### src/rtl/matcher_result_collector_pkg.sv
// -----------------------------------------------------------------------------
// matcher_result_collector_pkg
//   Shared definitions for the matcher result collector:
//   - state_e          : collector FSM state encoding
//   - offset_width()   : byte-offset width for a given stream width
//   - record_width()   : width of one {offset, data} output record
//   - lowest_set_bit() : combinational priority search (lowest index wins)
// -----------------------------------------------------------------------------
package matcher_result_collector_pkg;

  typedef enum logic [2:0] {
    ST_IDLE     = 3'd0,
    ST_LOAD     = 3'd1,
    ST_SCAN     = 3'd2,
    ST_ACK      = 3'd3,
    ST_ACK_WAIT = 3'd4,
    ST_FINISH   = 3'd5
  } state_e;

  // Widest bitmap the search function handles (stream widths up to 8192 bits).
  localparam int MAX_BITMAP_W = 1024;

  function automatic int offset_width(input int stream_width);
    return $clog2(stream_width / 8);
  endfunction

  function automatic int record_width(input int stream_width, input int data_width);
    return offset_width(stream_width) + data_width;
  endfunction

  // Scans from the top down so the last hit written is the lowest set index.
  // Returns 0 for an all-zero bitmap; callers qualify with a nonzero test.
  function automatic int unsigned lowest_set_bit(input logic [MAX_BITMAP_W-1:0] bitmap);
    int unsigned idx;
    idx = 0;
    for (int i = MAX_BITMAP_W - 1; i >= 0; i--) begin
      if (bitmap[i]) idx = unsigned'(i);
    end
    return idx;
  endfunction

endpackage

### src/rtl/matcher_result_collector_if.sv
// -----------------------------------------------------------------------------
// matcher_result_collector_if
//   Bundles the filter-stage handshake and the match record stream.
//   modport master : the collector (consumes filter results, sources records)
//   modport slave  : the environment (filter stage + record consumer)
//   Signals:
//     filter_result        bitmap, one bit per byte offset
//     filter_result_data   filter-list entry that produced the bitmap
//     filter_result_valid  level, bitmap/data stable while high
//     filter_result_done   level, filter list exhausted
//     filter_result_reset  one-cycle pulse, result consumed
//     match_valid/ready    record handshake
//     match_offset/data    record payload
//     match_count          records pushed this session (saturating)
//     session_done         filter finished and records drained
// -----------------------------------------------------------------------------
interface matcher_result_collector_if
  import matcher_result_collector_pkg::*;
#(
  parameter int INPUT_STREAM_WIDTH = 512,
  parameter int DATA_WIDTH         = 24,
  parameter int COUNT_WIDTH        = 16
);
  localparam int BITMAP_W = INPUT_STREAM_WIDTH / 8;
  localparam int OFFSET_W = offset_width(INPUT_STREAM_WIDTH);

  logic [BITMAP_W-1:0]    filter_result;
  logic [DATA_WIDTH-1:0]  filter_result_data;
  logic                   filter_result_valid;
  logic                   filter_result_done;
  logic                   filter_result_reset;
  logic                   match_valid;
  logic                   match_ready;
  logic [OFFSET_W-1:0]    match_offset;
  logic [DATA_WIDTH-1:0]  match_data;
  logic [COUNT_WIDTH-1:0] match_count;
  logic                   session_done;

  modport master (
    input  filter_result, filter_result_data, filter_result_valid,
           filter_result_done, match_ready,
    output filter_result_reset, match_valid, match_offset, match_data,
           match_count, session_done
  );

  modport slave (
    output filter_result, filter_result_data, filter_result_valid,
           filter_result_done, match_ready,
    input  filter_result_reset, match_valid, match_offset, match_data,
           match_count, session_done
  );

endinterface

### src/rtl/matcher_result_collector_fifo.sv
// -----------------------------------------------------------------------------
// sync_fifo
//   Single-clock FIFO with first-word-fall-through output.
//   Ports:
//     clk, rst_n         clock, synchronous active-low reset
//     i_push/i_push_data write request and data
//     o_full             no free entry (a push still lands if a pop coincides)
//     i_pop              read request; ignored while empty
//     o_pop_data         head entry, forced to zero while empty
//     o_empty            no stored entry
// -----------------------------------------------------------------------------
module sync_fifo #(
  parameter int WIDTH = 8,
  parameter int DEPTH = 8
) (
  input  logic             clk,
  input  logic             rst_n,
  input  logic             i_push,
  input  logic [WIDTH-1:0] i_push_data,
  output logic             o_full,
  input  logic             i_pop,
  output logic [WIDTH-1:0] o_pop_data,
  output logic             o_empty
);
  localparam int ADDR_W = $clog2(DEPTH);

  logic [WIDTH-1:0] r_mem [DEPTH];
  logic [ADDR_W:0]  r_wr_ptr;
  logic [ADDR_W:0]  r_rd_ptr;
  logic             w_push_en;
  logic             w_pop_en;

  // Pointers carry one wrap bit: equal -> empty, equal except wrap bit -> full.
  assign o_empty = (r_wr_ptr == r_rd_ptr);
  assign o_full  = (r_wr_ptr[ADDR_W] != r_rd_ptr[ADDR_W]) &&
                   (r_wr_ptr[ADDR_W-1:0] == r_rd_ptr[ADDR_W-1:0]);

  assign w_pop_en  = i_pop && !o_empty;
  // When full, the slot being written is the one being read out this cycle.
  assign w_push_en = i_push && (!o_full || w_pop_en);

  // NOTE: storage has no reset; the empty flag masks stale contents, which
  // lets the array map onto plain RAM/register-file cells.
  always_ff @(posedge clk) begin
    if (w_push_en) r_mem[r_wr_ptr[ADDR_W-1:0]] <= i_push_data;
  end

  // NOTE: sequential state uses non-blocking assignments so every flop
  // samples pre-edge values regardless of process evaluation order.
  always_ff @(posedge clk) begin
    if (!rst_n) begin
      r_wr_ptr <= '0;
      r_rd_ptr <= '0;
    end else begin
      if (w_push_en) r_wr_ptr <= r_wr_ptr + (ADDR_W+1)'(1);
      if (w_pop_en)  r_rd_ptr <= r_rd_ptr + (ADDR_W+1)'(1);
    end
  end

  assign o_pop_data = o_empty ? '0 : r_mem[r_rd_ptr[ADDR_W-1:0]];

endmodule

### src/rtl/matcher_result_collector.sv
// -----------------------------------------------------------------------------
// matcher_result_collector
//   Takes per-byte match bitmaps from the filter stage, serialises every set
//   bit into an {offset, data} record (lowest offset first), queues records in
//   a sync_fifo and hands the filter a one-cycle "consumed" pulse per bitmap.
//   Ports:
//     fclk      clock, all logic on its rising edge
//     areset_n  synchronous active-low reset
//     bus       matcher_result_collector_if.master (filter side + record side)
// -----------------------------------------------------------------------------
module matcher_result_collector
  import matcher_result_collector_pkg::*;
#(
  parameter int INPUT_STREAM_WIDTH = 512,
  parameter int DATA_WIDTH         = 24,
  parameter int FIFO_DEPTH         = 8,
  parameter int COUNT_WIDTH        = 16
) (
  input logic                        fclk,
  input logic                        areset_n,
  matcher_result_collector_if.master bus
);
  localparam int BITMAP_W = INPUT_STREAM_WIDTH / 8;
  localparam int OFFSET_W = offset_width(INPUT_STREAM_WIDTH);
  localparam int REC_W    = record_width(INPUT_STREAM_WIDTH, DATA_WIDTH);

  state_e                 r_state;
  state_e                 w_state_next;
  logic [BITMAP_W-1:0]    r_bitmap;
  logic [DATA_WIDTH-1:0]  r_data;
  logic [COUNT_WIDTH-1:0] r_match_count;

  logic                   w_bitmap_zero;
  logic                   w_fifo_full;
  logic                   w_fifo_empty;
  logic                   w_pop;
  logic                   w_can_push;
  logic                   w_load;
  logic                   w_push;
  logic                   w_count_clear;
  logic                   w_filter_reset;
  logic [OFFSET_W-1:0]    w_offset;
  logic [REC_W-1:0]       w_push_rec;
  logic [REC_W-1:0]       w_pop_rec;

  assign w_bitmap_zero = (r_bitmap == '0);
  assign w_offset      = OFFSET_W'(lowest_set_bit(MAX_BITMAP_W'(r_bitmap)));
  assign w_push_rec    = {w_offset, r_data};
  assign w_pop         = bus.match_valid && bus.match_ready;
  // A full FIFO still accepts a record when its head leaves in the same cycle.
  assign w_can_push    = !w_fifo_full || w_pop;

  // ---------------------------------------------------------------------------
  // FSM
  // ---------------------------------------------------------------------------
  always_ff @(posedge fclk) begin
    if (!areset_n) r_state <= ST_IDLE;
    else           r_state <= w_state_next;
  end

  // NOTE: every output of this block gets a default first so no path leaves
  // a signal unassigned, which would otherwise infer a latch.
  always_comb begin
    w_state_next   = r_state;
    w_load         = 1'b0;
    w_push         = 1'b0;
    w_count_clear  = 1'b0;
    w_filter_reset = 1'b0;
    unique case (r_state)
      ST_IDLE: begin
        if (bus.filter_result_valid)     w_state_next = ST_LOAD;
        else if (bus.filter_result_done) w_state_next = ST_FINISH;
      end
      ST_LOAD: begin
        w_load       = 1'b1;
        w_state_next = ST_SCAN;
      end
      ST_SCAN: begin
        if (w_bitmap_zero)   w_state_next = ST_ACK;
        else if (w_can_push) w_push       = 1'b1;
      end
      ST_ACK: begin
        w_filter_reset = 1'b1;
        w_state_next   = ST_ACK_WAIT;
      end
      ST_ACK_WAIT: begin
        // The filter must withdraw the consumed result before a new one is taken.
        if (!bus.filter_result_valid) w_state_next = ST_IDLE;
      end
      ST_FINISH: begin
        if (!bus.filter_result_done) begin
          w_count_clear = 1'b1;
          w_state_next  = ST_IDLE;
        end
      end
      default: w_state_next = ST_IDLE;
    endcase
  end

  // ---------------------------------------------------------------------------
  // Working bitmap / data register
  // ---------------------------------------------------------------------------
  always_ff @(posedge fclk) begin
    if (!areset_n) begin
      r_bitmap <= '0;
      r_data   <= '0;
    end else if (w_load) begin
      r_bitmap <= bus.filter_result;
      r_data   <= bus.filter_result_data;
    end else if (w_push) begin
      r_bitmap[w_offset] <= 1'b0;
    end
  end

  // ---------------------------------------------------------------------------
  // Saturating match counter, cleared when a session is closed
  // ---------------------------------------------------------------------------
  always_ff @(posedge fclk) begin
    if (!areset_n) begin
      r_match_count <= '0;
    end else if (w_count_clear) begin
      r_match_count <= '0;
    end else if (w_push && (r_match_count != '1)) begin
      r_match_count <= r_match_count + COUNT_WIDTH'(1);
    end
  end

  // ---------------------------------------------------------------------------
  // Record buffer
  // ---------------------------------------------------------------------------
  sync_fifo #(
    .WIDTH (REC_W),
    .DEPTH (FIFO_DEPTH)
  ) u_fifo (
    .clk         (fclk),
    .rst_n       (areset_n),
    .i_push      (w_push),
    .i_push_data (w_push_rec),
    .o_full      (w_fifo_full),
    .i_pop       (w_pop),
    .o_pop_data  (w_pop_rec),
    .o_empty     (w_fifo_empty)
  );

  assign bus.match_valid         = !w_fifo_empty;
  assign bus.match_offset        = w_pop_rec[REC_W-1 -: OFFSET_W];
  assign bus.match_data          = w_pop_rec[DATA_WIDTH-1:0];
  assign bus.match_count         = r_match_count;
  assign bus.filter_result_reset = w_filter_reset;
  assign bus.session_done        = (r_state == ST_FINISH) && w_fifo_empty;

endmodule

### src/flat_wrapper.sv
// flat-port wrapper written by rule: the top's interface ports become plain ports
module matcher_result_collector_flat import matcher_result_collector_pkg::*;
#(
  parameter int INPUT_STREAM_WIDTH = 512,
  parameter int DATA_WIDTH         = 24,
  parameter int FIFO_DEPTH         = 8,
  parameter int COUNT_WIDTH        = 16
)
  (fclk, areset_n, bus_filter_result, bus_filter_result_data, bus_filter_result_valid, bus_filter_result_done, bus_match_ready, bus_filter_result_reset, bus_match_valid, bus_match_offset, bus_match_data, bus_match_count, bus_session_done);
  matcher_result_collector_if #(.INPUT_STREAM_WIDTH(INPUT_STREAM_WIDTH), .DATA_WIDTH(DATA_WIDTH), .COUNT_WIDTH(COUNT_WIDTH)) bus_i ();
  input logic fclk;
  input logic areset_n;
  input wire logic [$bits(bus_i.filter_result)-1:0] bus_filter_result;
  input wire logic [$bits(bus_i.filter_result_data)-1:0] bus_filter_result_data;
  input wire logic [$bits(bus_i.filter_result_valid)-1:0] bus_filter_result_valid;
  input wire logic [$bits(bus_i.filter_result_done)-1:0] bus_filter_result_done;
  input wire logic [$bits(bus_i.match_ready)-1:0] bus_match_ready;
  output wire logic [$bits(bus_i.filter_result_reset)-1:0] bus_filter_result_reset;
  output wire logic [$bits(bus_i.match_valid)-1:0] bus_match_valid;
  output wire logic [$bits(bus_i.match_offset)-1:0] bus_match_offset;
  output wire logic [$bits(bus_i.match_data)-1:0] bus_match_data;
  output wire logic [$bits(bus_i.match_count)-1:0] bus_match_count;
  output wire logic [$bits(bus_i.session_done)-1:0] bus_session_done;
  assign bus_i.filter_result = bus_filter_result;
  assign bus_i.filter_result_data = bus_filter_result_data;
  assign bus_i.filter_result_valid = bus_filter_result_valid;
  assign bus_i.filter_result_done = bus_filter_result_done;
  assign bus_i.match_ready = bus_match_ready;
  assign bus_filter_result_reset = bus_i.filter_result_reset;
  assign bus_match_valid = bus_i.match_valid;
  assign bus_match_offset = bus_i.match_offset;
  assign bus_match_data = bus_i.match_data;
  assign bus_match_count = bus_i.match_count;
  assign bus_session_done = bus_i.session_done;
  matcher_result_collector #(.INPUT_STREAM_WIDTH(INPUT_STREAM_WIDTH), .DATA_WIDTH(DATA_WIDTH), .FIFO_DEPTH(FIFO_DEPTH), .COUNT_WIDTH(COUNT_WIDTH)) u_core (.fclk(fclk), .areset_n(areset_n), .bus(bus_i));
endmodule
### config.mk
export PLATFORM = ihp-sg13g2
export DESIGN_NAME = matcher_result_collector_flat
export DESIGN_NICKNAME = d
export VERILOG_FILES = /design/src/rtl/matcher_result_collector_pkg.sv /design/src/rtl/matcher_result_collector_if.sv /design/src/rtl/matcher_result_collector_fifo.sv /design/src/rtl/matcher_result_collector.sv /design/src/flat_wrapper.sv
export SDC_FILE = /design/constraint.sdc
export NUM_CORES = 1
export LEC_CHECK = 0
export ABC_AREA = 1
export BUFFER_PORTS_ARGS = -buffer_cell sg13g2_buf_1
export CORE_UTILIZATION = 50
export CTS_BUF_LIST = sg13g2_buf_16
export CTS_CLUSTER_DIAMETER = 200
export DETAILED_ROUTE_END_ITERATION = 10
export GPL_TIMING_DRIVEN = 0
export PLACE_DENSITY = 0.81
export RECOVER_POWER = 50
export SKIP_LAST_GASP = 1
export SLEW_MARGIN = 20
export SYNTH_ARGS = -nofsm -noshare
export SYNTH_HDL_FRONTEND = slang
export SYNTH_HIERARCHICAL = 1
export SYNTH_SLANG_ARGS = --single-unit
export TNS_END_PERCENT = 5
### constraint.sdc
create_clock -name fclk -period 3.4 [get_ports fclk]
set_input_delay 0.68 -clock fclk [delete_from_list [all_inputs] [get_ports fclk]]
set_output_delay 0.68 -clock fclk [all_outputs]
set_load 0.1 [all_outputs]
=== Yosys cells after proc, flatten, opt, wreduce, memory -nomap -nowiden ===
Memories as Yosys holds them, arrays and structs flattened. A register that Yosys moved wholly into a read port is not among the register bits.
Cells that the tools add are included.
W data, S select, Z words.

* Bits in registers: 115
* Bits in writable memories: 240
* Input bits: 93
* Output and inout port bits: 49
* Logic and storage cells: 130
* Memories kept: 1

* Add/subtract/negate cells: 3
* $lt $le $gt $ge: 2
* Equal/unequal tests: 13
* Multiplexer cells: 86
* Bitwise gates (word level): 3
* Reduce and logical (&&, ||, !) cells: 16

{| class="wikitable"
|+ Memory list
! name !! depth !! bits a word !! read ports !! clocked after Yosys merged registers in !! write ports !! RTL line !! source
|-
| u_core.u_fifo.r_mem || 8 || 30 || 1 || 1 || 1 || matcher_result_collector_fifo.sv:27 || <nowiki>logic [WIDTH-1:0] r_mem [DEPTH];</nowiki>
|}

{| class="wikitable"
|+ Operators with widths
! cell !! count
|-
| $mux W6 || 64
|-
| $mux W64 || 2
|-
| $and A64 B64 Y64 || 1
|-
| $logic_not A64 Y1 || 1
|-
| $not A64 Y64 || 1
|-
| $mux W30 || 1
|-
| $mux W3 || 7
|-
| $pmux W3 S6 || 1
|-
| $add A16 B1 Y16 const B || 1
|-
| $ne A16 B16 Y1 const B || 1
|-
| $mux W1 || 10
|-
| $add A4 B1 Y4 const B || 2
|-
| $logic_and A1 B1 Y1 || 7
|-
| $lt A6 B7 Y1 const B || 1
|-
| $demux W1 S6 || 1
|-
| $eq A3 B2 Y1 const B || 2
|-
| $eq A3 B3 Y1 const B || 2
|-
| $ge A6 B1 Y1 const B || 1
|-
| $eq A4 B4 Y1 || 1
|-
| $ne A2 B2 Y1 const B || 2
|-
| $reduce_and A4 Y1 || 1
|-
| $eq A3 B1 Y1 const B || 1
|-
| $eq A3 B3 Y1 || 1
|-
| $logic_not A3 Y1 || 1
|-
| other kinds (8) || 10
|}

=== Depth between registers and ports, before layout ===
Gate-level depths: netlist of the first run.

* Depth after elaboration: 72
* Mapped depth: 68
* Gate-level depth less buffers: 67

=== Hierarchy ===
Netlist of the first run, hierarchy kept.

{| class="wikitable"
|+ Modules (own cells, without submodules)
! module !! instances !! cells an instance !! area each (sq um) !! seq. area each (sq um)
|-
| sync_fifo || 1 || 1,529 || 23,881.8 || 12,296.2
|-
| matcher_result_collector || 1 || 884 || 11,926.0 || 5,241.8
|}

=== Least setup slack after synthesis of the first run ===
Ideal clock, no wire load.

* Path type: register -> register
* From: register u_core.r_bitmap[62]
* To: memory u_core/u_fifo/r_mem[3][24] (netlist name)
* Setup time: 0.118 ns
* Data arrival time: 2.828 ns
* Required time: 3.282 ns
* Setup slack: 0.454 ns
* Stages on the path, launching flop included: 69
* Buffers on the path: 1
* Period minus slack after synthesis: 2.946 ns
* Path through: dfrbpq_1 inv_2 nand2_2 nand2_2 nand2_2 nand2_2 nand2_2 nand2_2 nand2_2 nand2_2 nand2_2 nand2_2 nand2_2 nand2_2 nand2_2 nand2_2 nand2_2 nand2_2 [... 33 more ...] nand2_2 nand2_2 nand2_2 nand2_2 nand2_2 nand2_2 nand2_2 nand2_2 nand2_2 nand2_2 nand2_2 nand2_2 nand2_2 nand2_2 inv_1 buf_1 nand3_1 nand2_1

* Cells in the longest elaborated chain, start to end: 63
* Elaborated cells on any way between the ends: 69
* Those cells by class: 67 x mux; 2 x reduce/logical

{| class="wikitable"
|+ Ends and longest elaborated chain
! item !! RTL line !! source
|-
| start: declaration || matcher_result_collector.sv:29 || <nowiki>logic [BITMAP_W-1:0] r_bitmap;</nowiki>
|-
| start signal: assignment || matcher_result_collector.sv:108 || <nowiki>r_bitmap <= bus.filter_result;</nowiki>
|-
| $mux W6 (63 in a row) || matcher_result_collector_pkg.sv:37 || <nowiki>if (bitmap[i]) idx = unsigned'(i);</nowiki>
|-
| named net u_core.w_offset[0] || matcher_result_collector.sv:42 || <nowiki>logic [OFFSET_W-1:0] w_offset;</nowiki>
|-
| end: declaration || matcher_result_collector_fifo.sv:27 ||
|}

The timed path passes the listed nets, and every way through them passes these cells.

=== Worst setup path after layout of the first run ===
* From: register u_core.u_fifo.r_wr_ptr[1]
* To: memory u_core/u_fifo/r_mem[2][1] (netlist name)

* Cells in the longest elaborated chain, start to end: 10
* Elaborated cells on any way between the ends: 15
* Those cells by class: 2 x eq/ne; 5 x mux; 8 x reduce/logical

{| class="wikitable"
|+ Ends and longest elaborated chain
! item !! RTL line !! source
|-
| start: declaration || matcher_result_collector_fifo.sv:28 || <nowiki>logic [ADDR_W:0] r_wr_ptr;</nowiki>
|-
| start signal: assignment || matcher_result_collector_fifo.sv:55 || <nowiki>if (w_push_en) r_wr_ptr <= r_wr_ptr + (ADDR_W+1)'(1);</nowiki>
|-
| $eq A4 B4 Y1 || matcher_result_collector_fifo.sv:34 || <nowiki>assign o_empty = (r_wr_ptr == r_rd_ptr);</nowiki>
|-
| named net u_core.w_fifo_empty || matcher_result_collector.sv:35 || <nowiki>logic w_fifo_empty;</nowiki>
|-
| $logic_not A1 Y1 || matcher_result_collector.sv:145 || <nowiki>assign bus.match_valid = !w_fifo_empty;</nowiki>
|-
| $logic_and A1 B1 Y1 || matcher_result_collector.sv:49 || <nowiki>assign w_pop = bus.match_valid && bus.match_ready;</nowiki>
|-
| $logic_or A1 B1 Y1 || matcher_result_collector.sv:51 || <nowiki>assign w_can_push = !w_fifo_full || w_pop;</nowiki>
|-
| $mux W1 || matcher_result_collector.sv:80 || <nowiki>else if (w_can_push) w_push = 1'b1;</nowiki>
|-
| $mux W1 || matcher_result_collector.sv:79 || <nowiki>if (w_bitmap_zero) w_state_next = ST_ACK;</nowiki>
|-
| $mux W1 || matcher_result_collector.sv:69 || <nowiki>unique case (r_state)</nowiki>
|-
| named net u_core.w_push || matcher_result_collector.sv:39 || <nowiki>logic w_push;</nowiki>
|-
| $logic_and A1 B1 Y1 || matcher_result_collector_fifo.sv:40 || <nowiki>assign w_push_en = i_push && (!o_full || w_pop_en);</nowiki>
|-
| $mux W1 || matcher_result_collector_fifo.sv:45 || <nowiki>if (w_push_en) r_mem[r_wr_ptr[ADDR_W-1:0]] <= i_push_data;</nowiki>
|-
| $mux W1 (implied by the code) || matcher_result_collector_fifo.sv:45 ||
|}

The timed path passes the listed nets, and every way through them passes these cells.

==> results of run 1 <==
power by group through the flow:
stage | Combinational (uW) | Sequential [uW] | Clock (uW)
3_5_place_dp | 3910 | 6740 | 0
6_report | 4050 | 6690 | 3720
2_1_floorplan | 2700 | 6680 | 0
5_1_grt | 4450 | 6730 | 3880
3_3_place_gp | 3680 | 6720 | 0
4_1_cts | 3930 | 6690 | 3730
placed cells by master (no fill, tap or decap), drive strengths merged:
cell and count:
a221oi 2, nor3 24, nand2b 3, o21ai 217, nand3 190, a21oi 190, nand2 656, xor2 1
nor4 11, dlygate4sd3 1, nor2b 147, nand4 9, dlygate4sd2 3, xnor2 7, and2 2, mux2 30
and3 2, a21o 31, dfrbpq 358, nor2 88, a22oi 31, tiehi 358, buf 528, inv 223
final cells by class:
cell class | count | share of cell area (%)
Clock inverter | 1 | 0.0169
Timing Repair Buffer | 286 | 4.99
Buffer | 189 | 4.70
Multi-Input combinational cell | 1641 | 34.1
Clock buffer | 57 | 6.02
Sequential cell | 358 | 40.9
Inverter | 222 | 3.25
Tie cell | 358 | 6.05
flip-flops by register name, indices dropped and copies added (netlist names), named ones only:
register,cells
u_core/r_bitmap,64
u_core/u_fifo/r_mem,240
u_core/u_fifo/r_wr_ptr,4
u_core/bus.match_count,16
u_core/u_fifo/r_rd_ptr,4
u_core/r_state,3
u_core/r_data,24
logic make-up after synthesis:
logic type,after synthesis,synth area share (%)
other,2,0.0405
AOI/OAI and AO/OA,471,12.4
DFF,358,49.0
xor gates and xnor gates,8,0.324
and+or+nand+nor,1132,26.7
muxes,30,1.52
buffers and inverters,412,10.0
worst max-delay path by stage:
stage,from,endpoint,cells after the start
2_1_floorplan,u_core/r_bitmap[62]$_SDFFE_PN0P_,u_core/u_fifo/r_mem[3][24]$_DFFE_PP_,68
3_3_place_gp,u_core/r_bitmap[62]$_SDFFE_PN0P_,u_core/u_fifo/r_mem[1][24]$_DFFE_PP_,68
3_5_place_dp,u_core/r_bitmap[62]$_SDFFE_PN0P_,u_core/u_fifo/r_mem[6][24]$_DFFE_PP_,68
4_1_cts,u_core/r_bitmap[62]$_SDFFE_PN0P_,u_core/u_fifo/r_mem[4][24]$_DFFE_PP_,67
5_1_grt,u_core/r_bitmap[62]$_SDFFE_PN0P_,u_core/u_fifo/r_mem[4][24]$_DFFE_PP_,67
6_report,u_core/u_fifo/r_wr_ptr[1]$_SDFFE_PN0P_,u_core/u_fifo/r_mem[2][1]$_DFFE_PP_,18
synth_stat cells:
cell / number
nand4_1: 9
mux2_1: 30
a221oi_1: 2
inv_4: 7
nor2b_1: 114
inv_2: 16
a22oi_1: 31
buf_1: 116
tiehi: 2
xor2_1: 1
nor2b_2: 33
inv_8: 9
a21o_1: 31
a21oi_1: 190
o21ai_1: 217
dlygate4sd2_1: 3
nand2b_1: 3
xnor2_1: 7
buf_2: 41
nor3_1: 22
nand2_1: 532
buf_8: 15
and3_1: 2
and2_1: 2
nor4_1: 11
nand2_2: 124
buf_4: 3
nor2_1: 86
buf_16: 12
dfrbpq_1: 358
inv_1: 190
nor2_2: 2
nor3_2: 2
nand3_1: 190
what timing repair did:
item | CTS | global route
endpoints found under the hold margin | 0 | 0
setup endpoints to repair | 3 | 71
setup buffers | 0 | 6
pin swaps | 0 | 0
resized for setup | 0 | 4
per-stage QoR:
step	cells	total power, uW
after floorplan	2769	9380
after global placement	2910	10400
after detailed placement	3048	10600
after CTS	3105	14300
after global routing	3112	15100
final	3112	14500
metal layers:
metal | track usage, % | vias up | wire [um]
Metal1 | - | 9085 | -
Metal2 | 29.1 | 8356 | 41800
Metal3 | 17.3 | 817 | 34900
Metal4 | 0.910 | 14 | 6010
Metal5 | 0 | - | 68
worst min-delay path, cell delays in order, from the launching register on:
cell and delay (ns):
dfrbpq_1 0.17, inv_1 0.04, a21oi_1 0.05
==> results.json, run 1 <==
{
  "status": "finished clean",
  "wire_per_inst_um": 26.6,
  "end_kind": "register",
  "initial_core_util_pct": 50.7,
  "well_tap_count": 0,
  "drv_fanout": 0,
  "core_area_sq_um": 70600,
  "reg2reg_from": "u_core/u_fifo/r_wr_ptr[1]$_SDFFE_PN0P_",
  "synth.distinct_cells": 34,
  "clock_skew_ns": 0.0101,
  "crit_required_ns": 3.54,
  "first_pass_iters": 5,
  "critPathKind": "reg2reg",
  "die_x_um": 303,
  "critPathLaunchType": "register",
  "yosysWarnings": 5,
  "syn_inst": 2413,
  "slowest_delay_ns": 0.48,
  "p_seq_share_pct": 46.3,
  "p_int_uw": 10200,
  "multi_input_area_sq_um": 14600,
  "h-tree-depth": 3,
  "hold_slack_ns": 0.286,
  "cts_buffer_depth": 3,
  "vias": 18300,
  "gp_congestion": 0.533,
  "yosysTopAreaCell": "dfrbpq_1",
  "dieArea_sq_um": 91600,
  "drc_errors": 0,
  "post_dp_cell_area_sq_um": 40400,
  "postCtsHoldBufs": 0,
  "grt-ovfl-total": 0,
  "finalCritPeriodShare_pct": 95.5,
  "min_period_ns": 3.25,
  "yosysSeqAreaShare_pct": 49.0,
  "hold_depth": 2,
  "holdPathEnd": "u_core/r_data[0]$_SDFFE_PN0P_",
  "syn_area_sq_um": 35800,
  "finalSetupViolations": 0,
  "crit_buf_inv": 8,
  "power_density_nw_per_um2": 337,
  "cts_buffers": 54,
  "nFillCells": 3714,
  "ir_drop_mv": 19.9,
  "hold_viol_final": 0,
  "avgSynthCellArea_sq_um": 14.8,
  "r2r-end": "u_core/u_fifo/r_mem[2][1]$_DFFE_PP_",
  "relSlewSlack_pct": 76.2,
  "maxCapViolCount": 0,
  "final.setup.worst_slack_ns": 0.154,
  "tightest_slew_ns": 0.597,
  "cts.clk_slew.worst_paths_ns": 0.03,
  "crit_fanout": 8,
  "dpl_worst_slack_ns": 0.0273,
  "synth_area_leaders": "dfrbpq_1 (49%), nand2_1 (11%), o21ai_1 (5.5%)",
  "fin_util_pct": 60.8,
  "worstPathCellList": "buf_1, xnor2_1, nand2_2, nor2b_1, nand2_1, buf_1, inv_1, o21ai_1, nor2b_1, buf_1, buf_1, nand2_1, nor2_1, buf_1, buf_16, buf_1, nand2_2, o21ai_1",
  "grt_pass1_vias": 17900,
  "cts_sinks": 358,
  "grt_max_degree": 11,
  "dr.first_iter.drc_count": 1401,
  "dp_hpwl_um": 64300,
  "clkPwrFrac_pct": 25.7,
  "insertion_delay_ns": 0.28,
  "fp.dieH_um": 303,
  "drv_slew": 0,
  "r2r_cells": 18,
  "syn2layout_area_growth_pct": 19.8,
  "combPwrFrac_pct": 28.0,
  "ios": 142,
  "yosys.area.top_type_share_pct": 49.0,
  "grtUsageTotal_pct": 11.5,
  "via_per_inst": 5.87,
  "fmax_mhz": 308,
  "rrSetupSlack_ns": 0.15,
  "path_delay_family": "buffers and inverters",
  "leakage_uw": 1.97,
  "rsz0062_at_grt": "true",
  "seq_area_sq_um": 17500,
  "hold_start": "u_core/r_data[0]$_SDFFE_PN0P_",
  "diodes": 0,
  "port_buffers": 141,
  "design_area_sq_um": 42900,
  "p_sw_uw": 4220,
  "netSwitchingFraction_pct": 29.2,
  "finalSetupTns_ns": 0,
  "cp_slowest_cell": "buf_1",
  "critical_path.most_common_cell": "buf_1",
  "ys_ff_latch": 358,
  "ant_nets": 0,
  "cts_tree": "done",
  "wl_um": 82800,
  "grt_first_pass_wirelength_um": 126000,
  "min_path_type": "reg2reg",
  "antenna_found_initial": 0,
  "final_nets": 3203,
  "worstPathArrival_ns": 3.38,
  "drive_gt1_share_pct": 9.74,
  "root_buffer": "buf_16",
  "rows": 70
}
Note: power is estimated with default switching activity, not from simulation.
==> run 2, diff against run 1 <==
Settings changed: CORE_UTILIZATION 50 to 45, PLACE_DENSITY 0.81 to unset, PLACE_DENSITY_LB_ADDON set to 0.15.
==> run 2 against run 1 <==
Via count decreased by 3.6%. Clock power about the same. First-iteration DRC count decreased by 23%. Critical path depth increased by 50. Non-clock buffer count increased by 2. Clock-buffer cell count unchanged.
==> results.json, run 2 (same netlist as run 1, synthesis figures left out) <==
{
  "status": "finished clean",
  "layout_commonest_cell": "nand2_1",
  "hold_slack_ns": 0.281,
  "vias": 17600,
  "maxCapViolCount": 0,
  "dp_hpwl_um": 65500,
  "ios": 142,
  "post_dp_cell_area_sq_um": 40400,
  "path_delay_family": "simple AND/OR/NAND/NOR gates",
  "design_area_sq_um": 42800,
  "cp_slowest_cell": "dfrbpq_2",
  "root_buffer": "buf_16",
  "min_period_ns": 3.22,
  "grt_first_pass_wirelength_um": 125000,
  "tightest_slew_ns": 0.502,
  "relSlewSlack_pct": 80.0,
  "wl_metal4_um": 3270,
  "crit_required_ns": 3.56,
  "cts_sinks": 358,
  "first_pass_iters": 5,
  "antenna_found_initial": 0,
  "cts_buffers": 54,
  "gp_congestion": 0.522,
  "hold_viol_final": 0,
  "end_kind": "register",
  "dpl_worst_slack_ns": 0.0163,
  "slowest_delay_ns": 0.19,
  "ant_nets": 0,
  "drv_fanout": 0,
  "finalSetupViolations": 0,
  "final.setup.worst_slack_ns": 0.181,
  "clock_skew_ns": 0.00845,
  "grt_pass1_vias": 17700,
  "insertion_delay_ns": 0.28,
  "critPathKind": "reg2reg",
  "fmax_mhz": 311,
  "dr.first_iter.drc_count": 1084,
  "port_buffers": 141,
  "rows": 74,
  "via_per_inst": 5.66,
  "well_tap_count": 0,
  "die_x_um": 317,
  "drc_errors": 0,
  "worstPathArrival_ns": 3.38,
  "grt-ovfl-total": 0,
  "power_density_nw_per_um2": 339,
  "drv_slew": 0,
  "final_nets": 3205,
  "metal3WireLength_um": 36400,
  "wire_per_inst_um": 26.8,
  "crit_fanout": 5,
  "largest_reg_flops": 240,
  "wl_metal2_um": 43800,
  "finalSetupTns_ns": 0,
  "cts_tree": "done",
  "final_cell_mix": "nand2_1 (541), buf_1 (419), tiehi (358), dfrbpq_1 (356), o21ai_1 (217)",
  "syn2layout_area_growth_pct": 19.5,
  "ir_drop_mv": 9.04,
  "drive_gt1_share_pct": 9.47,
  "leakage_uw": 2.44,
  "cts.clk_slew.worst_paths_ns": 0.03,
  "fp.dieH_um": 317,
  "core_area_sq_um": 78800,
  "critical_path.most_common_cell": "nand2_2",
  "crit_buf_inv": 2,
  "h-tree-depth": 3,
  "critPathLaunchType": "register",
  "cts_buffer_depth": 3,
  "grtUsageTotal_pct": 10.7,
  "grt_max_degree": 9,
  "min_path_type": "reg2reg",
  "diodes": 0,
  "finalCritPeriodShare_pct": 94.7,
  "wl_um": 83600,
  "initial_core_util_pct": 45.4,
  "rsz0062_at_grt": "true",
  "postCtsHoldBufs": 0,
  "dieArea_sq_um": 101000
}
[run 2: changes by cell type in the layout (fill, tap and decap cells not counted), sizes merged]
cell and delta:
buf +3, dlygate4sd3 -1
[run 2: metrics by stage]
stage          power, uW  utilization, %  cells
6_report           14500            54.3   3114
5_1_grt            15200            54.3   3114
4_1_cts            14400            54.6   3106
3_5_place_dp       10700            51.3   3049
3_3_place_gp       10500            50.0   2910
2_1_floorplan       9380               -   2769
[run 2: layout make-up]
cell class | count | area (sq um)
buffer | 189 | 1880
clock buffer | 57 | 2590
clock inverter | 1 | 7.26
fill | 4543 | 36000
inverter | 222 | 1400
multi-input combinational | 1641 | 14600
sequential | 358 | 17500
tie | 358 | 2600
timing repair buffer | 288 | 2160
[run 2: repair_timing]
| item | in CTS | in global routing |
|---|---|---|
| pin swaps | 0 | 0 |
| resized for setup | 1 | 8 |
| endpoints found under the setup margin | 5 | 71 |
| cloned | 0 | 0 |
| setup buffers | 0 | 8 |
[run 2: power breakdown]
part | internal (uW) | switching [uW] | total [uW]
combinational | 1340 | 2760 | 4090
sequential | 6480 | 205 | 6690
clock | 2440 | 1300 | 3740
[run 2: tightest hold or removal path, stage by stage (launching register included)]
cell	delay, ns
dfrbpq_1	0.17
inv_1	0.03
a21oi_1	0.05
[run 2: final timing paths]
check,from,endpoint,slack (ns),cells after the start
worst max-delay path,u_core/r_bitmap[62]$_SDFFE_PN0P_,u_core/r_bitmap[16]$_SDFFE_PN0P_,0.18,68
worst min-delay path,u_core/r_data[2]$_SDFFE_PN0P_,u_core/r_data[2]$_SDFFE_PN0P_,0.28,2
worst max register to register,u_core/r_bitmap[62]$_SDFFE_PN0P_,u_core/r_bitmap[16]$_SDFFE_PN0P_,0.18,68
worst min register to register,u_core/r_data[2]$_SDFFE_PN0P_,u_core/r_data[2]$_SDFFE_PN0P_,0.28,2
[run 2: per-layer routing]
| layer | track usage [%] | share of wire [%] |
|---|---|---|
| Metal4 | 0.211 | 3.9 |
| Metal3 | 16.9 | 44 |
| Metal2 | 26.6 | 52 |
| Metal5 | 0 | 0.086 |
